This run uses the IHP SG13G2 PDK with a modified .lib file. The gates' delay, capacitance and power values were changed, so the results differ from those of the original IHP SG13G2. The other PDK files (.lef, .gds, wire RC) are unchanged.

==> src/rtl/bram_pkg.sv <==
// ---------------------------------------------------------------------------
// bram_pkg
// Shared types and default sizing for the block-RAM burst controller.
//   burst_state_t : controller FSM states
//   DEF_*         : default RAM geometry and burst limit
//   ADDR_W/LEN_W  : address and length widths derived from the defaults
// ---------------------------------------------------------------------------
package bram_pkg;

    localparam int unsigned DEF_ADDRESS_DEPTH = 4092;
    localparam int unsigned DEF_DATA_WIDTH    = 16;
    localparam int unsigned DEF_MAX_BURST     = 256;

    localparam int unsigned ADDR_W = $clog2(DEF_ADDRESS_DEPTH);
    localparam int unsigned LEN_W  = $clog2(DEF_MAX_BURST + 1);

    typedef enum logic [1:0] {
        IDLE,
        WRITE,
        READ,
        DONE
    } burst_state_t;

endpackage

==> src/rtl/rd_skid_buf.sv <==
// ---------------------------------------------------------------------------
// rd_skid_buf
// Two-entry in-order buffer holding RAM read data until the sink takes it.
// Ports:
//   clk, rst   : clock, synchronous active-high reset (empties the buffer)
//   push       : capture push_data this edge
//   push_data  : word to capture
//   pop        : head word consumed this edge
//   head_data  : oldest stored word
//   count      : number of stored words (0..2), used for read-issue gating
//   empty      : no word stored
// A push while full is only taken if a pop happens on the same edge.
// ---------------------------------------------------------------------------
module rd_skid_buf #(
    parameter int unsigned DATA_WIDTH = 16
) (
    input  logic                  clk,
    input  logic                  rst,
    input  logic                  push,
    input  logic [DATA_WIDTH-1:0] push_data,
    input  logic                  pop,
    output logic [DATA_WIDTH-1:0] head_data,
    output logic [1:0]            count,
    output logic                  empty
);

    logic [DATA_WIDTH-1:0] data_q [2];
    logic                  rd_ptr_q;
    logic                  wr_ptr_q;
    logic [1:0]            count_q;
    logic                  do_pop;
    logic                  do_push;

    always_comb begin
        do_pop  = pop && (count_q != 2'd0);
        do_push = push && ((count_q != 2'd2) || do_pop);
    end

    always_ff @(posedge clk) begin
        if (rst) begin
            data_q[0] <= '0;
            data_q[1] <= '0;
            rd_ptr_q  <= 1'b0;
            wr_ptr_q  <= 1'b0;
            count_q   <= 2'd0;
        end else begin
            if (do_push) begin
                data_q[wr_ptr_q] <= push_data;
                wr_ptr_q         <= ~wr_ptr_q;
            end
            if (do_pop) begin
                rd_ptr_q <= ~rd_ptr_q;
            end
            count_q <= count_q + {1'b0, do_push} - {1'b0, do_pop};
        end
    end

    assign head_data = data_q[rd_ptr_q];
    assign count     = count_q;
    assign empty     = (count_q == 2'd0);

endmodule

==> src/rtl/bram_burst_ctrl.sv <==
// ---------------------------------------------------------------------------
// bram_burst_ctrl
// Turns burst commands (start address, length, direction) into per-cycle
// accesses on one single-port block RAM with a one-cycle read latency.
// Ports:
//   clk, rst                      : clock, synchronous active-high reset
//   cmd_valid/cmd_ready           : command handshake (ready only when idle)
//   cmd_write, cmd_addr, cmd_len  : direction, start word, word count
//   wr_data/wr_valid/wr_ready     : write data stream into the RAM
//   rd_data/rd_valid/rd_ready     : read data stream out of the RAM
//   done                          : one-cycle pulse when a command completes
//   err                           : with done, command had an illegal address
//   mem_wr, mem_data, mem_address : RAM write enable, write data, address
//   mem_q                         : RAM read data, cycle after the address
// Addresses wrap from ADDRESS_DEPTH-1 to 0 inside a burst.
// ---------------------------------------------------------------------------
module bram_burst_ctrl
    import bram_pkg::*;
#(
    parameter int unsigned ADDRESS_DEPTH = DEF_ADDRESS_DEPTH,
    parameter int unsigned DATA_WIDTH    = DEF_DATA_WIDTH,
    parameter int unsigned MAX_BURST     = DEF_MAX_BURST
) (
    input  logic                             clk,
    input  logic                             rst,
    input  logic                             cmd_valid,
    output logic                             cmd_ready,
    input  logic                             cmd_write,
    input  logic [$clog2(ADDRESS_DEPTH)-1:0] cmd_addr,
    input  logic [$clog2(MAX_BURST+1)-1:0]   cmd_len,
    input  logic [DATA_WIDTH-1:0]            wr_data,
    input  logic                             wr_valid,
    output logic                             wr_ready,
    output logic [DATA_WIDTH-1:0]            rd_data,
    output logic                             rd_valid,
    input  logic                             rd_ready,
    output logic                             done,
    output logic                             err,
    output logic                             mem_wr,
    output logic [DATA_WIDTH-1:0]            mem_data,
    output logic [$clog2(ADDRESS_DEPTH)-1:0] mem_address,
    input  logic [DATA_WIDTH-1:0]            mem_q
);

    localparam int unsigned AW  = $clog2(ADDRESS_DEPTH);
    localparam int unsigned LW  = $clog2(MAX_BURST + 1);
    localparam int unsigned AW1 = AW + 1;

    // One extra bit so a power-of-two depth still compares correctly.
    localparam logic [AW:0]   DEPTH_EXT = AW1'(ADDRESS_DEPTH);
    localparam logic [AW-1:0] LAST_ADDR = AW'(ADDRESS_DEPTH - 1);

    burst_state_t  state_q, state_d;
    logic [AW-1:0] addr_q, addr_d;
    logic [LW-1:0] issue_left_q, issue_left_d;  // words still to write / to issue
    logic [LW-1:0] out_left_q, out_left_d;      // read words still to hand off
    logic          inflight_q, inflight_d;      // read issued last cycle
    logic          err_q, err_d;

    logic [AW-1:0] addr_next;
    logic          addr_bad;
    logic [1:0]    buf_count;
    logic [1:0]    occupancy;
    logic          buf_empty;
    logic          pop;
    logic          issue;

    rd_skid_buf #(
        .DATA_WIDTH (DATA_WIDTH)
    ) u_rd_skid_buf (
        .clk       (clk),
        .rst       (rst),
        .push      (inflight_q),
        .push_data (mem_q),
        .pop       (pop),
        .head_data (rd_data),
        .count     (buf_count),
        .empty     (buf_empty)
    );

    always_comb begin
        addr_next = (addr_q == LAST_ADDR) ? '0 : addr_q + AW'(1);
        addr_bad  = ({1'b0, cmd_addr} >= DEPTH_EXT);
        rd_valid  = !buf_empty;
        pop       = rd_valid && rd_ready;
        occupancy = buf_count + {1'b0, inflight_q};
    end

    always_comb begin
        state_d      = state_q;
        addr_d       = addr_q;
        issue_left_d = issue_left_q;
        out_left_d   = out_left_q;
        inflight_d   = 1'b0;
        err_d        = err_q;
        issue        = 1'b0;
        cmd_ready    = 1'b0;
        wr_ready     = 1'b0;
        mem_wr       = 1'b0;
        mem_data     = '0;
        mem_address  = addr_q;
        done         = 1'b0;
        err          = 1'b0;

        unique case (state_q)
            IDLE: begin
                cmd_ready = 1'b1;
                if (cmd_valid) begin
                    issue_left_d = cmd_len;
                    out_left_d   = cmd_len;
                    err_d        = addr_bad;
                    // Keep the RAM address inside the array for rejected commands.
                    if (!addr_bad) begin
                        addr_d = cmd_addr;
                    end
                    if (addr_bad || (cmd_len == '0)) begin
                        state_d = DONE;
                    end else if (cmd_write) begin
                        state_d = WRITE;
                    end else begin
                        state_d = READ;
                    end
                end
            end

            WRITE: begin
                wr_ready = 1'b1;
                mem_wr   = wr_valid;
                mem_data = wr_data;
                if (wr_valid) begin
                    addr_d       = addr_next;
                    issue_left_d = issue_left_q - LW'(1);
                    if (issue_left_q == LW'(1)) begin
                        state_d = DONE;
                    end
                end
            end

            READ: begin
                // A pop this cycle frees a slot for the word issued now, which
                // keeps the stream gap-free while never holding more than two.
                issue = (issue_left_q != '0) && ((occupancy < 2'd2) || pop);
                if (issue) begin
                    addr_d       = addr_next;
                    issue_left_d = issue_left_q - LW'(1);
                    inflight_d   = 1'b1;
                end
                if (pop) begin
                    out_left_d = out_left_q - LW'(1);
                    if (out_left_q == LW'(1)) begin
                        state_d = DONE;
                    end
                end
            end

            DONE: begin
                done    = 1'b1;
                err     = err_q;
                state_d = IDLE;
            end

            default: begin
                state_d = IDLE;
            end
        endcase
    end

    always_ff @(posedge clk) begin
        if (rst) begin
            state_q      <= IDLE;
            addr_q       <= '0;
            issue_left_q <= '0;
            out_left_q   <= '0;
            inflight_q   <= 1'b0;
            err_q        <= 1'b0;
        end else begin
            state_q      <= state_d;
            addr_q       <= addr_d;
            issue_left_q <= issue_left_d;
            out_left_q   <= out_left_d;
            inflight_q   <= inflight_d;
            err_q        <= err_d;
        end
    end

endmodule

==> config.mk <==
export PLATFORM = ihp-sg13g2
export DESIGN_NAME = bram_burst_ctrl
export DESIGN_NICKNAME = d
export VERILOG_FILES = /design/src/rtl/bram_pkg.sv /design/src/rtl/rd_skid_buf.sv /design/src/rtl/bram_burst_ctrl.sv
export SDC_FILE = /design/constraint.sdc
export NUM_CORES = 1
export LEC_CHECK = 0
export ABC_AREA = 1
export BUFFER_PORTS_ARGS = -buffer_cell sg13g2_buf_2
export CORE_UTILIZATION = 55
export DETAILED_ROUTE_END_ITERATION = 8
export LIB_FILES = /design/modified/sg13g2_stdcell_typ_1p20V_25C.lib
export PLACE_DENSITY = 0.91
export SLEW_MARGIN = 20
export SYNTH_ARGS = -nofsm -noshare
export SYNTH_HDL_FRONTEND = slang
export SYNTH_HIERARCHICAL = 1
export SYNTH_SLANG_ARGS = --single-unit
==> constraint.sdc <==
create_clock -name clk -period 2.4 [get_ports clk]
set_clock_uncertainty 0.2 [all_clocks]
set_input_delay 0.24 -clock clk [delete_from_list [all_inputs] [get_ports clk]]
set_output_delay 0.24 -clock clk [all_outputs]
set_load 0.02 [all_outputs]
==> ihp-sg13g2_excerpts/config.mk <==
# From ihp-sg13g2/config.mk (excerpt)
# A value set with ?= is a default, which the design's own settings replace.
export DONT_USE_CELLS += \
sg13g2_lgcp_1 \
sg13g2_sighold \
sg13g2_slgcp_1 \
sg13g2_dfrbp_2
export IO_PLACER_V ?= Metal2
export IO_PLACER_H ?= Metal3
export CORE_MARGIN ?= 17.5
export PLACE_DENSITY ?= 0.65
export MIN_ROUTING_LAYER    ?= Metal2
export MAX_ROUTING_LAYER    ?= Metal5
==> ihp-sg13g2_excerpts/tech.lef <==
# From ihp-sg13g2/lef/sg13g2_tech.lef (excerpt)
LAYER Metal2
  TYPE ROUTING ;
  DIRECTION VERTICAL ;
  PITCH 0.48 ;
  WIDTH 0.20 ;
END Metal2
LAYER Metal3
  TYPE ROUTING ;
  DIRECTION HORIZONTAL ;
  PITCH 0.42 ;
  WIDTH 0.20 ;
END Metal3
LAYER Metal4
  TYPE ROUTING ;
  DIRECTION VERTICAL ;
  PITCH 0.48 ;
  WIDTH 0.20 ;
END Metal4
LAYER Metal5
  TYPE ROUTING ;
  DIRECTION HORIZONTAL ;
  PITCH 0.42 ;
  WIDTH 0.20 ;
END Metal5
# From ihp-sg13g2/lef/sg13g2_stdcell.lef (excerpt)
SITE CoreSite
  CLASS CORE ;
  SIZE 0.48 BY 3.78 ;
END CoreSite
==> ihp-sg13g2_excerpts/setRC.tcl <==
# From ihp-sg13g2/setRC.tcl (excerpt)
# kohm/um and pF/um, for estimates until the routed wires are extracted.
set_layer_rc -layer Metal2 -resistance 2.53519E-03 -capacitance 1.69121E-04
set_layer_rc -layer Metal3 -resistance 1.54329E-03 -capacitance 1.82832E-04
set_layer_rc -layer Metal4 -resistance 6.31424E-04 -capacitance 1.66454E-04
set_layer_rc -layer Metal5 -resistance 6.84051E-04 -capacitance 8.57431E-05
set_wire_rc -signal -resistance 2.07259E-03 -capacitance 1.73072E-04
set_wire_rc -clock -resistance 2.48603E-03 -capacitance 1.44812E-04
==> ihp-sg13g2_excerpts/modified/cells.lib <==
/* Modified .lib (not the original IHP SG13G2 values) */
/* An excerpt, not the whole library; the values are the modified ones that the flow read. It holds,
   for a selection of cell families, the type with the most instances after synthesis of run 1. It
   also covers part of the worst setup path after synthesis of run 1. Delay tables are given for
   some arcs of that path, cut to the rows and columns near its slews and loads. The other tables
   are samples, cut to their first index points. Other cells, attributes and tables are omitted. */
/* /design/modified/sg13g2_stdcell_typ_1p20V_25C.lib (modified) */
library (sg13g2_stdcell_typ_1p20V_25C) {
  delay_model : table_lookup;
  capacitive_load_unit (1,pf);
  leakage_power_unit : "1pW";
  time_unit : "1ns";
  voltage_unit : "1V";
  nom_voltage : 1.2;
  power_lut_template (POWER_7x7ds1) {
    variable_1 : input_transition_time;
    variable_2 : total_output_net_capacitance;
  }
  lu_table_template (TIMING_DELAY_7x7ds1) {
    variable_1 : input_net_transition;
    variable_2 : total_output_net_capacitance;
  }
  power_lut_template (passive_POWER_7x1ds1) {
    variable_1 : input_transition_time;
  }
  cell (sg13g2_a21oi_1) {
    area : 9.072;
    cell_leakage_power : 64.1071;
    pin (Y) {
      direction : "output";
      function : "!((A1*A2)+B1)";
      timing () {
        related_pin : "A1";
        timing_sense : negative_unate;
        timing_type : combinational;
        cell_rise (TIMING_DELAY_7x7ds1) {
          index_1 ("0.0186, 0.0966, 0.174");
          index_2 ("0.001, 0.0234");
          values ( \
            "0.0370591, 0.141175", \
            "0.0573918, 0.166818", \
            "0.0685219, 0.188377" \
          );
        }
      }
      internal_power () {
        related_pin : "B1";
        rise_power (POWER_7x7ds1) {
          index_1 ("0.0186, 0.0966, 0.174");
          index_2 ("0.001, 0.0234");
          values ( \
            "0.00295441, 0.00354387", \
            "0.0028761, 0.00321601", \
            "0.00307897, 0.00311517" \
          );
        }
      }
    }
    pin (A1) {
      direction : "input";
      capacitance : 0.00304406;
    }
    pin (A2) {
      direction : "input";
      capacitance : 0.00307998;
    }
    pin (B1) {
      direction : "input";
      capacitance : 0.00290707;
    }
  }
  cell (sg13g2_and2_1) {
    area : 9.072;
    cell_leakage_power : 86.6943;
    pin (X) {
      direction : "output";
      function : "(A*B)";
      timing () {
        related_pin : "A";
        timing_sense : positive_unate;
        timing_type : combinational;
        cell_rise (TIMING_DELAY_7x7ds1) {
          index_1 ("0.0186, 0.0966");
          index_2 ("0.001, 0.0234, 0.039");
          values ( \
            "0.0590048, 0.120223, 0.159119", \
            "0.0876536, 0.149738, 0.188566" \
          );
        }
      }
    }
    pin (A) {
      direction : "input";
      capacitance : 0.00249171;
    }
    pin (B) {
      direction : "input";
      capacitance : 0.0024854;
    }
  }
  cell (sg13g2_buf_1) {
    area : 7.2576;
    cell_leakage_power : 48.5395;
    pin (X) {
      direction : "output";
      function : "A";
    }
    pin (A) {
      direction : "input";
      capacitance : 0.00235393;
    }
  }
  cell (sg13g2_buf_4) {
    area : 14.5152;
    pin (X) {
      direction : "output";
      function : "A";
      timing () {
        related_pin : "A";
        timing_sense : positive_unate;
        timing_type : combinational;
        cell_fall (TIMING_DELAY_7x7ds1) {
          index_1 ("0.0186, 0.0966");
          index_2 ("0.001, 0.0936, 0.156");
          values ( \
            "0.0824269, 0.167173, 0.213918", \
            "0.131796, 0.217873, 0.264825" \
          );
        }
      }
    }
    pin (A) {
      direction : "input";
      capacitance : 0.00385024;
    }
  }
  cell (sg13g2_dfrbpq_1) {
    area : 48.9888;
    cell_leakage_power : 250.153;
    pin (Q) {
      direction : "output";
      function : "IQ";
      timing () {
        related_pin : "CLK";
        timing_sense : non_unate;
        timing_type : rising_edge;
        cell_rise (TIMING_DELAY_7x7ds1) {
          index_1 ("0.0186, 0.0966");
          index_2 ("0.0234, 0.039");
          values ( \
            "0.23928, 0.286062", \
            "0.280478, 0.327385" \
          );
        }
      }
    }
    pin (CLK) {
      direction : "input";
      capacitance : 0.00312974;
      internal_power () {
        rise_power (passive_POWER_7x1ds1) {
          index_1 ("0.0186, 0.0966, 0.174");
          values ( \
            "0.0129248, 0.0124728, 0.0125037" \
          );
        }
      }
    }
    pin (D) {
      direction : "input";
      capacitance : 0.00160417;
    }
    pin (RESET_B) {
      direction : "input";
      capacitance : 0.00574793;
    }
    ff (IQ,IQN) {
      clear : "RESET_B'";
      clocked_on : "CLK";
      next_state : "D";
    }
  }
  cell (sg13g2_inv_1) {
    area : 5.4432;
    cell_leakage_power : 31.5016;
    pin (Y) {
      direction : "output";
      function : "!(A)";
    }
    pin (A) {
      direction : "input";
      capacitance : 0.0028101;
    }
  }
  cell (sg13g2_inv_4) {
    area : 10.8864;
    pin (Y) {
      direction : "output";
      function : "!(A)";
      timing () {
        related_pin : "A";
        timing_sense : negative_unate;
        timing_type : combinational;
        cell_fall (TIMING_DELAY_7x7ds1) {
          index_1 ("0.174, 0.3294");
          index_2 ("0.001, 0.0936");
          values ( \
            "0.0547094, 0.207729", \
            "0.0683011, 0.277363" \
          );
        }
      }
    }
    pin (A) {
      direction : "input";
      capacitance : 0.0109967;
    }
  }
  cell (sg13g2_mux2_1) {
    area : 18.144;
    cell_leakage_power : 177.364;
    pin (X) {
      direction : "output";
      function : "(!S*A0)+(S*A1)";
      timing () {
        related_pin : "A0";
        timing_sense : positive_unate;
        timing_type : combinational;
        cell_rise (TIMING_DELAY_7x7ds1) {
          index_1 ("0.0186, 0.0966");
          index_2 ("0.001, 0.0234, 0.039");
          values ( \
            "0.109645, 0.207655, 0.269261", \
            "0.158932, 0.257404, 0.319144" \
          );
        }
      }
    }
    pin (A0) {
      direction : "input";
      capacitance : 0.00289177;
    }
    pin (A1) {
      direction : "input";
      capacitance : 0.00299999;
    }
    pin (S) {
      direction : "input";
      capacitance : 0.00525232;
    }
  }
  cell (sg13g2_nand2_1) {
    area : 7.2576;
    cell_leakage_power : 41.4353;
    pin (Y) {
      direction : "output";
      function : "!(A*B)";
      timing () {
        related_pin : "A";
        timing_sense : negative_unate;
        timing_type : combinational;
        cell_fall (TIMING_DELAY_7x7ds1) {
          index_1 ("0.0186, 0.0966, 0.174, 0.3294");
          index_2 ("0.001, 0.0234");
          values ( \
            "0.0253254, 0.104279", \
            "0.0444622, 0.139103", \
            "0.0552491, 0.169006", \
            "0.0700006, 0.21601" \
          );
        }
      }
      internal_power () {
        related_pin : "B";
        rise_power (POWER_7x7ds1) {
          index_1 ("0.0186, 0.0966");
          index_2 ("0.001, 0.0234");
          values ( \
            "0.00157288, 0.00169185", \
            "0.00144987, 0.00158208" \
          );
        }
      }
    }
    pin (A) {
      direction : "input";
      capacitance : 0.00349198;
    }
    pin (B) {
      direction : "input";
      capacitance : 0.00360353;
    }
  }
  cell (sg13g2_nand2_2) {
    area : 10.8864;
    pin (Y) {
      direction : "output";
      function : "!(A*B)";
      timing () {
        related_pin : "A";
        timing_sense : negative_unate;
        timing_type : combinational;
        cell_fall (TIMING_DELAY_7x7ds1) {
          index_1 ("0.0186, 0.0966");
          index_2 ("0.001, 0.0468, 0.078");
          values ( \
            "0.0233176, 0.107929, 0.163787", \
            "0.0408779, 0.142703, 0.19924" \
          );
        }
      }
    }
    pin (A) {
      direction : "input";
      capacitance : 0.00676586;
    }
    pin (B) {
      direction : "input";
      capacitance : 0.00691289;
    }
  }
  cell (sg13g2_nor2_1) {
    area : 7.2576;
    cell_leakage_power : 37.3156;
    pin (Y) {
      direction : "output";
      function : "!(A+B)";
    }
    pin (A) {
      direction : "input";
      capacitance : 0.00346638;
    }
    pin (B) {
      direction : "input";
      capacitance : 0.00332773;
    }
  }
  cell (sg13g2_nor3_2) {
    area : 16.3296;
    pin (Y) {
      direction : "output";
      function : "!(A+B+C)";
      timing () {
        related_pin : "C";
        timing_sense : negative_unate;
        timing_type : combinational;
        cell_rise (TIMING_DELAY_7x7ds1) {
          index_1 ("0.0186, 0.0966");
          index_2 ("0.001, 0.0468");
          values ( \
            "0.0476868, 0.261132", \
            "0.0716132, 0.291324" \
          );
        }
      }
    }
    pin (A) {
      direction : "input";
      capacitance : 0.00656605;
    }
    pin (B) {
      direction : "input";
      capacitance : 0.00655705;
    }
    pin (C) {
      direction : "input";
      capacitance : 0.00635191;
    }
  }
  cell (sg13g2_o21ai_1) {
    area : 9.072;
    cell_leakage_power : 72.1848;
    pin (Y) {
      direction : "output";
      function : "!((A1+A2)*B1)";
      timing () {
        related_pin : "A1";
        timing_sense : negative_unate;
        timing_type : combinational;
        cell_rise (TIMING_DELAY_7x7ds1) {
          index_1 ("0.0186, 0.0966");
          index_2 ("0.001, 0.0234, 0.039");
          values ( \
            "0.0835519, 0.279534, 0.41373", \
            "0.119185, 0.32004, 0.45459" \
          );
        }
      }
    }
    pin (A1) {
      direction : "input";
      capacitance : 0.00316926;
    }
    pin (A2) {
      direction : "input";
      capacitance : 0.00314016;
    }
    pin (B1) {
      direction : "input";
      capacitance : 0.00301705;
    }
  }
  cell (sg13g2_tiehi) {
    area : 7.2576;
    cell_leakage_power : 52.8402;
    pin (L_HI) {
      direction : "output";
      function : "1";
    }
  }
  cell (sg13g2_xnor2_1) {
    area : 14.5152;
    cell_leakage_power : 159.709;
    pin (Y) {
      direction : "output";
      function : "!(A^B)";
      timing () {
        related_pin : "A";
        timing_sense : non_unate;
        timing_type : combinational;
        cell_rise (TIMING_DELAY_7x7ds1) {
          index_1 ("0.0186, 0.0966");
          index_2 ("0.001, 0.0234, 0.039");
          values ( \
            "0.0440608, 0.150996, 0.223841", \
            "0.0663696, 0.177052, 0.250192" \
          );
        }
      }
    }
    pin (A) {
      direction : "input";
      capacitance : 0.00500339;
    }
    pin (B) {
      direction : "input";
      capacitance : 0.0045286;
    }
  }
}
(results with the modified .lib)
# Word level (Yosys, flattened, before mapping)
# Memory sizes are Yosys's and may differ from the RTL's. A register that Yosys moved wholly into a read port is not among the register bits.
# Index checks and enable logic that the tools add are counted.
[word_totals]
reg_bits = 38
mem_bits_rw = 32
inputBits = 59
output_inout_bits = 50
elab_cells = 94
memories = 1
[classes]
n_addsub = 6
order_cmp = 2
n_eq_ne = 14
muxes = 37
bitwise = 3
reduce_logical = 22
[memory_table]
columns = ["name", "depth", "word_bits", "read_ports", "rd_clocked_by_memory_dff", "write_ports", "line", "text"]
rows = [
  ["u_rd_skid_buf.data_q", 2, 16, 1, 1, 2, "rd_skid_buf.sv:27", "logic [DATA_WIDTH-1:0] data_q [2];"],
]
[op_table]
columns = ["op", "n"]
rows = [
  ["12-bit two-way mux", 5],
  ["9-bit two-way mux", 4],
  ["12-bit one-hot mux with 3 select lines", 1],
  ["16-bit two-way mux", 2],
  ["9-bit one-hot mux with 3 select lines", 1],
  ["9-bit by 1-bit == test with 1-bit output, second input constant", 2],
  ["9-bit one-hot mux with 2 select lines", 1],
  ["9-bit by 1-bit subtractor with 9-bit output, second input constant", 2],
  ["2-bit != test, second input constant", 8],
  ["16-bit OR reduction", 1],
  ["1-bit two-way mux", 15],
  ["2-bit two-way mux", 7],
  ["12-bit by 1-bit adder with 12-bit output, second input constant", 1],
  ["12-bit == test, second input constant", 1],
  ["12-bit greater-or-equal comparator, second input constant", 1],
  ["5-bit AND reduction", 2],
  ["9-bit logical NOT", 1],
  ["9-bit nonzero test", 1],
  ["2-bit one-hot mux with 4 select lines", 1],
  ["2-bit by 1-bit adder with 2-bit output", 2],
  ["2-bit == test, second input constant", 2],
  ["1-bit logical AND", 4],
  ["2-bit logical NOT", 2],
  ["4-bit AND reduction", 1],
  ["11 further kinds", 16],
]

# Logic depth before layout (Yosys ltp)
# Gate-level depths: netlist of run 1.
[logic_depth]
word_depth = 11
mapped_depth = 14
depth_no_buf = 13

# Cells and area by module
# Netlist of run 1, hierarchy kept.
[by_module_without_submodules]
columns = ["module", "instances", "cells_per_inst", "area_per_inst_um2", "seq_area_each_um2"]
rows = [
  ["bram_burst_ctrl", 1, 360, 4541.4, 1665.6],
  ["rd_skid_buf", 1, 192, 3202.4, 1812.6],
]

# Least setup slack after synthesis of run 1
# OpenSTA, ideal clock, no wires.
[synth_timing]
kind = "register to register"
from = "register u_rd_skid_buf.count_q[0] (netlist: u_rd_skid_buf/count[0])"
to = "memory u_rd_skid_buf.data_q[0][10]"
setup_time_ns = 0.129
arrival_ns = 1.496
required_ns = 2.071
path_slack_ns = 0.575
path_stages_with_launch = 15
path_buffers = 1
period_less_slack_ns = 1.825
cell_sequence = "dfrbpq_1 -> inv_2 -> nand2_1 -> inv_1 -> inv_1 -> nand2_1 -> inv_1 -> inv_1 -> nand3_1 -> nand2_2 -> nor3_2 -> inv_4 -> buf_4 -> nand3_1 -> nand2_1"
[synth_lines]
columns = ["element", "line", "text"]
rows = [
  ["from (decl)", "rd_skid_buf.sv:30", "logic [1:0] count_q;"],
  ["from (signal assigned)", "rd_skid_buf.sv:54", "count_q <= count_q + {1'b0, do_push} - {1'b0, do_pop};"],
  ["to (decl)", "rd_skid_buf.sv:27", ""],
]

# Worst setup path in the final report of run 1
[layout_timing]
from = "register state_q[0]"
to = "output mem_data[7]"
[layout_via]
elab_chain_len = 2
[layout_lines]
columns = ["element", "line", "text"]
rows = [
  ["from (decl)", "bram_burst_ctrl.sv:53", "burst_state_t state_q, state_d;"],
  ["from (signal assigned)", "bram_burst_ctrl.sv:177", "state_q <= state_d;"],
  ["2-bit by 1-bit == test with 1-bit output", "bram_burst_ctrl.sv:105", "unique case (state_q)"],
  ["16-bit two-way mux", "bram_burst_ctrl.sv:105", ""],
  ["to (decl)", "bram_burst_ctrl.sv:40", "output logic [DATA_WIDTH-1:0] mem_data,"],
]
# Every way passes these cells.

# Cells and area after synthesis of run 1, for the excerpt's cell types
[synth_cells_by_type]
columns = ["cell", "n", "total_area_um2"]
rows = [
  ["nand2_1", 163, 1183.0],
  ["dfrbpq_1", 71, 3478.2],
  ["a21oi_1", 55, 499.0],
  ["inv_1", 39, 212.3],
  ["nor2_1", 24, 174.2],
  ["o21ai_1", 20, 181.4],
  ["and2_1", 19, 172.4],
  ["mux2_1", 16, 290.3],
  ["xnor2_1", 9, 130.6],
  ["buf_1", 8, 58.1],
  ["nor3_2", 3, 49.0],
  ["nand2_2", 3, 32.7],
  ["buf_4", 2, 29.0],
  ["inv_4", 2, 21.8],
  ["tiehi", 2, 14.5],
  ["other types (18)", 116, 1217.4],
  ["all cells", 552, 7743.8],
]

# Cell delays on the worst setup path before layout of run 1
# OpenSTA, ideal clock, no wires.
[synth_path_start]
kind = "register to register"
launch_clock_arrival_ns = 0.0000
[synth_arcs]
columns = ["cell", "arc", "edge_in_out", "in_slew_ns", "fanout", "output_load_pF", "cell_delay_ns", "out_arrival_ns"]
rows = [
  ["dfrbpq_1", "CLK -> Q", "rise -> rise", 0.0000, 6, 0.0235, 0.2298, 0.2298],
  ["inv_2", "A -> Y", "rise -> fall", 0.1119, 3, 0.0100, 0.0728, 0.3026],
  ["nand2_1", "A -> Y", "fall -> rise", 0.0506, 3, 0.0099, 0.0508, 0.3534],
  ["inv_1", "A -> Y", "rise -> fall", 0.0519, 1, 0.0028, 0.0456, 0.3990],
  ["inv_1", "A -> Y", "fall -> rise", 0.0297, 2, 0.0235, 0.1252, 0.5242],
  ["nand2_1", "A -> Y", "rise -> fall", 0.1408, 3, 0.0096, 0.0912, 0.6153],
  ["inv_1", "A -> Y", "fall -> rise", 0.0717, 4, 0.0134, 0.1069, 0.7222],
  ["inv_1", "A -> Y", "rise -> fall", 0.0960, 2, 0.0064, 0.0797, 0.8019],
  ["nand3_1", "B -> Y", "fall -> rise", 0.0551, 1, 0.0069, 0.0513, 0.8531],
  ["nand2_2", "A -> Y", "rise -> fall", 0.0448, 5, 0.0223, 0.0712, 0.9243],
  ["nor3_2", "C -> Y", "fall -> rise", 0.0696, 8, 0.0352, 0.2259, 1.1502],
  ["inv_4", "A -> Y", "rise -> fall", 0.2612, 8, 0.0278, 0.1157, 1.2659],
  ["buf_4", "A -> X", "fall -> fall", 0.0875, 10, 0.0344, 0.1571, 1.4229],
  ["nand3_1", "A -> Y", "fall -> rise", 0.0561, 1, 0.0035, 0.0380, 1.4610],
  ["nand2_1", "A -> Y", "rise -> fall", 0.0501, 1, 0.0016, 0.0354, 1.4964],
]
[synth_path_end]
arrival_ns = 1.4964
required_ns = 2.0713
path_slack_ns = 0.5750

(results with the modified .lib)
==> results of run 1 <==
sequential cells by signal, summed over array words and instances, names as in the netlist, named ones only:
register and flops:
u_rd_skid_buf/wr_ptr_q 1, mem_address 12, inflight_q 1, issue_left_q 9, u_rd_skid_buf/rd_ptr_q 1, u_rd_skid_buf/data_q 32
state_q 2, err_q 1, out_left_q 9, u_rd_skid_buf/count 2
kinds of logic after synthesis:
logic type / synth area share [%]
xor gates and xnor gates: 2.25
AOI/OAI and AO/OA: 9.98
and+or+nand+nor: 32.0
other: 0.187
muxes: 3.75
DFF: 44.9
buffers and inverters: 6.89
worst max-delay path, stage by stage (launching register included):
cell and delay [ns]:
dfrbpq_1 0.28, inv_1 0.14, nor2_2 0.13, buf_2 0.18, buf_1 0.18, buf_2 0.19
and2_1 0.10, buf_2 0.14
report_power, final:
part | internal (W) | switching [W]
clock | 0.000489 | 0.000355
combinational | 0.000645 | 0.00103
sequential | 0.00228 | 0.000176
area by class of cell:
type	instances	area share, %
timing repair buffer	182	18.5
inverter	47	2.89
tie	71	4.97
sequential	71	33.6
multi-input combinational	413	35.9
clock inverter	9	0.473
clock buffer	17	3.78
through the flow:
step	util [%]	worst slack (ns)
global route	74.9	0.0217
global placement	66.6	0.436
floorplan	-	0.575
CTS	74.9	0.106
finish	74.9	0.181
detailed placement	66.6	0.325
Yosys cell counts, types with 4 or more instances:
master	instances
and2_1	19
nand2_1	163
inv_1	39
dfrbpq_1	71
o21ai_1	20
nor3_1	9
nand3b_1	4
nor2_2	7
nand3_1	46
a21oi_1	55
buf_1	8
nand2b_1	14
buf_2	6
mux2_1	16
xnor2_1	9
nor2_1	24
inv_2	4
nand4_1	6
what timing repair did:
| item | CTS | global route |
|---|---|---|
| endpoints found under the setup margin | 0 | 8 |
| hold endpoints to repair | 67 | 0 |
| setup buffers | 0 | 0 |
| hold buffers | 43 | 0 |
| resized for setup | 0 | 2 |
metal layers:
metal / track usage (%) / vias up / routed length [um]
Metal1: - / 2290 / -
Metal2: 29.7 / 2074 / 10200
Metal3: 13.6 / 287 / 6560
Metal4: 1.15 / 4 / 1630
Metal5: 0 / - / 9
worst max-delay path by stage:
stage | from | to | slack, ns | depth (start not counted)
floorplan | u_rd_skid_buf/count[0] | u_rd_skid_buf/data_q[0][10] | 0.57 | 14
global placement | u_rd_skid_buf/count[0] | u_rd_skid_buf/data_q[1][10] | 0.44 | 13
detailed placement | u_rd_skid_buf/count[0] | u_rd_skid_buf/data_q[1][13] | 0.33 | 13
CTS | state_q[0] | mem_data[7] | 0.11 | 7
global route | u_rd_skid_buf/count[1] | u_rd_skid_buf/data_q[1][13] | 0.02 | 13
finish | state_q[0] | mem_data[7] | 0.18 | 7
==> out/summary.txt, run 1 <==
leading cell types in the layout, fill and taps excluded - nand2_1, buf_2, dfrbpq_1, tiehi, a21oi_1
drt pass-1 iters - 4
Critical Path Source Type - register
CTS tree - built
Reg area - 0.00348 sq mm
Placed Area - 0.00922 sq mm
R2R Setup Slk - 0.24 ns
FF-to-FF path depth - 13
Mapped Cells - 552
Diodes inserted - 0
CP max FO - 8
Yosys top cell by area - dfrbpq_1
Leak - 208 nW
die width - 154 um
Setup Total Neg Slack - 0 ns
status - finished, violations left
Fmax - 0.451 GHz
Final Power - 0.00498 W
min-delay worst type - register to register
Post-Syn Area - 0.00774 sq mm
first-pass GRT wire length - 28,800 um
Pins Over Slew Limit - 0
DRT Wirelength - 18,400 um
Worst EP required - 1.96 ns
Final setup violation count - 0
number of nets still failing antenna checks after routing - 0
Worst R2R End - u_rd_skid_buf/data_q[1][13]
Die ar. - 0.0236 sq mm
Post-Syn Area per Cell - 14.0 sq um
Final #Nets - 862
leading cell type in the layout, fill and taps excluded - nand2_1
total power divided by cell area - 480 mW/mm^2
CP Capture Type - output pin
failing checks - fanout limit
Die Y - 154 um
routed vias - 4,655
Synth cell types - 33
vias in the first global route - 4,440
Core Area - 0.0138 sq mm
Initial Utilization - 56.0%
WHS Path Cells - 2
IR Drop Worst-Case VDD - 9800 uV
global placement routability congestion - 0.477
H-Tree Depth - 4
Synth Register Bits - 71
Yosys warnings - 4
tapcell count - 0
fraction of layout cells with a size suffix above 1 - 18.5%
IO buf count - 108
reg-to-reg startpoint - u_rd_skid_buf/count[1]
share of the synthesized area in the top cell type - 44.9%
Worst Hold Slack - 0.102 ns
GR Overflow Total - 0
Filler cells - 597
via/cell ratio - 5.75
maxcap violations - 0
drt wl/cell - 22.7 um
worst hold start - u_rd_skid_buf/data_q[1][4]
Worst Hold End - u_rd_skid_buf/data_q[1][4]
clk root buf - buf_4
max-fanout violation count - 1
register area share after synthesis - 44.9%
Worst-Margin Slew - 0.347 ns
area of the multi-input gates - 0.00372 sq mm
DRC Markers - 0
slew margin rel. - 86.2%
clk buf depth - 2
fin crit period - 2.22 ns
primary flip-flop cell chosen by synthesis mapping - dfrbpq_1
clock transition at the registers of the reported paths - 0.05 ns
1st-iter DRT viols - 310
RSZ-0062 raised after global routing - false
Post-Layout Cell Count - 810
clk sink count - 71
Top Ports - 109
cell area after layout - 0.0104 sq mm
dpl hpwl - 13,200 um
fin crit share - 92.4%
Num CTS Buffers - 17
critical path arrival - 1.78 ns
Skew-Pair Late Insertion Delay - 0.46 ns
Placed Cells - 741
area grow syn2layout - 33.8%
initial antenna violation count - 0
final hold violation count - 0
critical path type - register to output pin
synth top area cells - dfrbpq_1, nand2_1, a21oi_1
largest net degree at the start of global routing - 17
Site Rows - 31
GRT Util Overall - 10.6%
No activity file was read; power rests on OpenSTA's default activity.
==> run 2: changes to the inputs <==
CORE_ASPECT_RATIO = 0.75   (was unset)
(results with the modified .lib)
==> run 2 against run 1 <==
  * The flow still finishes with violations (fanout limit)
  * Die area increased by 0.36%
  * Final cell count increased by 0.37%
  * First-iteration DRC count is 41% higher
  * Flip-flop and latch count did not move
  * Critical endpoint is now mem_data[13]
  * Largest cell class unchanged
==> out/summary.txt, run 2 (synthesis results as in run 1) <==
DRC Markers - 0 (unchanged)
critical path arrival - 1.81 ns (+0.03 ns)
RSZ-0062 raised after global routing - false
Top Ports - 109 (unchanged)
1st-iter DRT viols - 436 (+41%)
leading cell types in the layout, fill and taps excluded - nand2_1, buf_2, dfrbpq_1, tiehi, a21oi_1
Net Sw Power - 0.00158 W (+1.1%)
R2R Setup Slk - 0.21 ns (-0.03 ns)
Switching Fraction - 31.5% (+0.12 points)
Top cell by count, worst path - buf_2
clock power share - 16.9% (about the same)
H-Tree Depth - 4 (unchanged)
Filler cells - 537 (-10%)
FF-to-FF path depth - 13 (unchanged)
Util after Layout - 77.7% (+2.8 points)
DRT Wirelength - 18,600 um (+0.95%)
Num CTS Buffers - 17 (unchanged)
CP Cell Sequence - inv_2 > nor2_2 > buf_4 > buf_1 > buf_2 > and2_1 > buf_2
fin crit period - 2.25 ns (+0.0320 ns)
clk buf depth - 2 (unchanged)
status - finished, violations left
Pins Over Slew Limit - 0 (unchanged)
CP max FO - 7 (-1)
Final setup violation count - 0 (unchanged)
dpl hpwl - 13,200 um (+0.50%)
internal power - 0.00344 W (+0.57%)
max FFs per register - 32 (unchanged)
leading cell type in the layout, fill and taps excluded - nand2_1
sequential share of power - 49.0% (-0.4 points)
Die ar. - 0.0237 sq mm (+0.36%)
CP Capture Type - output pin
global placement routability congestion - 0.491 (+2.9%)
vias in the first global route - 4,508 (+1.5%)
Initial Utilization - 57.8% (+1.8 points)
drt pass-1 iters - 4 (unchanged)
total power divided by cell area - 482 mW/mm^2 (+0.30%)
Worst-Margin Slew - 0.330 ns (-0.0170 ns)
Final Power - 0.00502 W (+0.74%)
IR Drop Worst-Case VDD - 13,000 uV (+33%)
routed vias - 4,587 (-1.5%)
number of nets still failing antenna checks after routing - 0 (unchanged)
die width - 172 um (+12%)
CTS tree - built
Leak - 185 nW (-11%)
Setup Buffers After CTS - 0 (unchanged)
Worst EP required - 1.96 ns (about the same)
Setup Total Neg Slack - 0 ns (unchanged)
failing checks - fanout limit
largest net degree at the start of global routing - 17 (unchanged)
Worst Hold End - u_rd_skid_buf/rd_ptr_q
min-delay worst type - register to register
fraction of layout cells with a size suffix above 1 - 18.5% (-0.068 points)
via/cell ratio - 5.64 (-1.8%)
Metal3 routed WL - 7710 um (+18%)
Slowest-stage cell, CP - dfrbpq_1
Die Y - 138 um (-10%)
Placed Cells - 742 (+0.13%)
area grow syn2layout - 34.4%
first-pass GRT wire length - 29,400 um (+2.3%)
Site Rows - 26 (-16%)
drt wl/cell - 22.8 um (+0.58%)
IO buf count - 108 (unchanged)
Diodes inserted - 0 (unchanged)
fin crit share - 93.8% (+1.3 points)
WL Metal2 - 9660 um (-5.2%)
clk root buf - buf_4
CP delay by family, top - buffers and inverters
final hold violation count - 0 (unchanged)
Skew-Pair Late Insertion Delay - 0.47 ns (about the same)
Metal4 routed WL - 1150 um (-29%)
critical path type - register to output pin
Fmax - 0.444 GHz (-1.4%)
maxcap violations - 0 (unchanged)
worst hold start - u_rd_skid_buf/rd_ptr_q
GR Overflow Total - 0 (unchanged)
Critical Path Source Type - register
reg-to-reg startpoint - u_rd_skid_buf/count[1]
slew margin rel. - 86.9% (+0.68 points)
max layer used - Metal5
Comb power frac - 34.1% (+0.5 points)
Core Area - 0.0134 sq mm (-3.2%)
Post-Layout Cell Count - 813 (+0.37%)
clock transition at the registers of the reported paths - 0.05 ns (about the same)
CP max stage delay - 0.30 ns (+0.02 ns)
Worst R2R End - u_rd_skid_buf/data_q[1][12]
initial antenna violation count - 0 (unchanged)
Final #Nets - 865 (+0.35%)
Biggest register - u_rd_skid_buf/data_q
final worst setup slack - 0.149 ns (-0.0320 ns)
tapcell count - 0 (unchanged)
pre-CTS setup slack - 0.425 ns (+0.0992 ns)
CP Buf/Inv Count - 5 (unchanged)
GRT Util Overall - 10.6% (-0.024 points)
clk sink count - 71 (unchanged)
max-fanout violation count - 1 (unchanged)
WHS Path Cells - 1 (-1)
[run 2: changes by cell type in the layout (fill, tap and decap cells not counted)]
cell           previous run  this run
buf_4                     1         2
buf_2                   111       109
dlygate4sd3_1            43        45
buf_1                    28        30
inv_2                     4         5
inv_1                    48        47
[run 2: area by class of cell]
type                       count  area, sq um  area share, %
clock buffer                  17          392           3.77
timing repair buffer         185         1960           18.8
tie                           71          515           4.95
multi-input combinational    413         3720           35.7
inverter                      47          301           2.89
sequential                    71         3480           33.4
clock inverter                 9         49.0          0.471
[run 2: per-stage QoR]
| stage | hold slack [ns] | instance area (sq um) |
|---|---|---|
| 4_1_cts | 0.0935 | 10400 |
| 6_report | 0.0986 | 10400 |
| 5_1_grt | 0.111 | 10400 |
| 3_5_place_dp | 0.0868 | 9220 |
| 2_1_floorplan | 0.0701 | 8240 |
| 3_3_place_gp | 0.0796 | 9220 |
[run 2: worst max path at each step]
| stage | from | end | slack (ns) | cells after the start |
|---|---|---|---|---|
| after global routing | state_q[0] | mem_data[13] | 0.008 | 7 |
| after detailed placement | u_rd_skid_buf/count[0] | u_rd_skid_buf/data_q[1][4] | 0.42 | 14 |
| after global placement | u_rd_skid_buf/count[0] | u_rd_skid_buf/data_q[1][1] | 0.63 | 14 |
| after floorplan | u_rd_skid_buf/count[0] | u_rd_skid_buf/data_q[0][10] | 0.57 | 14 |
| after CTS | state_q[0] | mem_data[13] | 0.04 | 7 |
| final | state_q[0] | mem_data[13] | 0.15 | 7 |
[run 2: repair_timing]
| action | CTS | global route |
|---|---|---|
| setup endpoints to repair | 0 | 7 |
| gates resized for setup | 0 | 4 |
| endpoints found under the hold margin | 68 | 0 |
| hold buffers | 46 | 0 |
[run 2: layer usage]
layer	track usage [%]	vias up
Metal1	-	2304
Metal2	27.2	2062
Metal3	15.8	215
Metal4	0.278	6
Metal5	0	-
[run 2: worst register-to-register path: cells and delay by family (launching register included)]
kind	cells	stage delay (ns)
buf+inv	6	1.03
flops	1	0.24
simple gates	7	0.60
[run 2: power by group through the flow]
stage	Combinational (W)	Sequential [W]	Clock (W)
floorplan	0.00121	0.00248	0
global placement	0.00154	0.00247	0
detailed placement	0.00160	0.00248	0
CTS	0.00166	0.00245	0.000863
global route	0.00189	0.00248	0.000913
finish	0.00171	0.00246	0.000847
==> run 3: changes to the inputs <==
ABC_CLOCK_PERIOD_IN_PS = 2400   (was unset)
CORE_UTILIZATION = 32   (was 55)
PLACE_DENSITY = 0.61   (was 0.91)
(results with the modified .lib)
==> run 3 against run 2 <==
  * The run still ends with fanout limit unresolved
  * Hold slack worse by 0.053 ns
  * Global-route usage down 4.0 points
  * Final area up 2.8%
  * Via count down 9.2%
  * Register-to-register slack about the same
  * Combinational power down 4%
  * Die area up 54%
  * Sequential share of layout area down 0.91 points
  * Critical path depth up 2
  * Critical path type is now register to register
  * Largest power group unchanged
  * Highest routed layer unchanged
==> out/summary.txt, run 3 (synthesis results as in run 1) <==
status - finished, violations left
failing checks - fanout limit
initial antenna violation count - 0 (unchanged)
routed vias - 4,166 (-9.2%)
H-Tree Depth - 4 (unchanged)
Filler cells - 1,475 (+170%)
Core Area - 0.0237 sq mm (+77%)
IO buf count - 108 (unchanged)
CP max stage delay - 0.49 ns (+0.19 ns)
drt pass-1 iters - 4 (unchanged)
Metal3 routed WL - 7930 um (+2.7%)
CP Capture Type - register
final worst setup slack - 0.204 ns (+0.0544 ns)
1st-iter DRT viols - 180 (-59%)
Skew-Pair Late Insertion Delay - 0.41 ns (-0.06 ns)
Die Y - 170 um (+23%)
Worst-Margin Slew - 0.365 ns (+0.0355 ns)
first-pass GRT wire length - 27,700 um (-5.7%)
critical path type - register to register
fraction of layout cells with a size suffix above 1 - 18.2% (-0.28 points)
Setup Total Neg Slack - 0 ns (unchanged)
leading cell type in the layout, fill and taps excluded - nand2_1
via/cell ratio - 5.15 (-8.7%)
Biggest register - u_rd_skid_buf/data_q
vias in the first global route - 4,475 (-0.73%)
RSZ-0062 raised after global routing - false
max-fanout violation count - 1 (unchanged)
fin crit share - 91.5% (-2.3 points)
Top Ports - 109 (unchanged)
reg-to-reg startpoint - state_q[0]
DRT Wirelength - 17,200 um (-7.2%)
Slowest-stage cell, CP - dlygate4sd3_1
IR Drop Worst-Case VDD - 9940 uV (-24%)
clk buf depth - 2 (unchanged)
final hold violation count - 0 (unchanged)
Resize count post-CTS - 0 (unchanged)
GRT Util Overall - 6.53% (-4.0 points)
worst setup path startpoint - state_q[0]
Worst EP required - 2.47 ns (+0.51 ns)
CTS tree - built
Leak - 731 nW (+290%)
drt wl/cell - 21.3 um (-6.8%)
Pins Over Slew Limit - 0 (unchanged)
DRC Markers - 0 (unchanged)
leading cell types in the layout, fill and taps excluded - nand2_1, buf_2, dfrbpq_1, tiehi, a21oi_1
critical path arrival - 2.27 ns (+0.46 ns)
slew margin rel. - 85.4% (-1.4 points)
Final #Nets - 861 (-0.46%)
worst hold start - rd_ready
Critical Path Source Type - register
total power divided by cell area - 514 mW/mm^2 (+6.7%)
Metal4 routed WL - 231 um (-80%)
global placement routability congestion - 0.465 (-5.3%)
Setup Buffers After CTS - 0 (unchanged)
Fmax - 0.455 GHz (+2.5%)
GR Overflow Total - 0 (unchanged)
Hold Buf Count CTS - 42 (-8.7%)
clk sink count - 71 (unchanged)
die width - 215 um (+25%)
clock transition at the registers of the reported paths - 0.04 ns (about the same)
CP max FO - 8 (+1)
tapcell count - 0 (unchanged)
Site Rows - 35 (+35%)
Final setup violation count - 0 (unchanged)
Diodes inserted - 0 (unchanged)
Num CTS Buffers - 17 (unchanged)
fin crit period - 2.20 ns (-0.0544 ns)
Initial Utilization - 32.7% (-25 points)
max FFs per register - 32 (unchanged)
CP Cell Sequence - inv_1 > nor2_2 > nor2_2 > inv_4 > buf_1 > buf_1 > a21oi_1 > a21oi_1 > dlygate4sd3_1
min-delay worst type - input port to register
Die ar. - 0.0364 sq mm (+54%)
area grow syn2layout - 38.2%
maxcap violations - 0 (unchanged)
WL Metal2 - 9040 um (-6.4%)
dpl hpwl - 13,200 um (about the same)
pre-CTS setup slack - 0.409 ns (-0.0156 ns)
clk root buf - buf_8
number of nets still failing antenna checks after routing - 0 (unchanged)
largest net degree at the start of global routing - 17 (unchanged)
[run 3: stage by stage]
step / cells / hold WS [ns] / cell area [sq um] / utilization (%) / total power [W]
floorplan: 621 / 0.0701 / 8240 / - / 0.00369
global placement: 741 / 0.0800 / 9220 / 38.9 / 0.00407
detailed placement: 741 / 0.0808 / 9220 / 38.9 / 0.00407
CTS: 809 / 0.0250 / 10700 / 45.2 / 0.00554
global route: 809 / 0.0499 / 10700 / 45.2 / 0.00582
finish: 809 / 0.0453 / 10700 / 45.2 / 0.00550
[run 3: worst paths after layout]
path / slack, ns / endpoint / cells after the start
worst max-delay path: 0.20 / state_q[1] / 9
worst min-delay path: 0.05 / inflight_q / 5
worst max register to register: 0.20 / state_q[1] / 9
worst min register to register: 0.09 / register / 1
[run 3: area by class of cell]
cell class | instances | area [sq um] | area share [%]
multi-input combinational | 413 | 3720 | 34.7
sequential | 71 | 3480 | 32.5
timing repair buffer | 181 | 1890 | 17.7
clock buffer | 17 | 749 | 7.00
tie | 71 | 515 | 4.82
inverter | 47 | 299 | 2.80
clock inverter | 9 | 49.0 | 0.458
[run 3: layer usage]
metal,global-route usage (%),part of all wire (%),vias up
Metal3,11.0,46,46
Metal4,0,1.3,2
Metal2,15.5,53,1829
Metal5,0,0.12,-
Metal1,-,-,2289
[run 3: where the power goes]
group          switching (W)  internal, W
Clock               0.000449     0.000953
Combinational       0.000995     0.000647
Sequential          0.000166      0.00229
Total                0.00161      0.00389
[run 3: worst max-delay path, delay by kind of cell, from the launching register on]
kind / cells / cell delay [ns]
buf+inv: 5 / 1.15
simple gates: 2 / 0.34
flops: 1 / 0.27
compound gates: 2 / 0.12
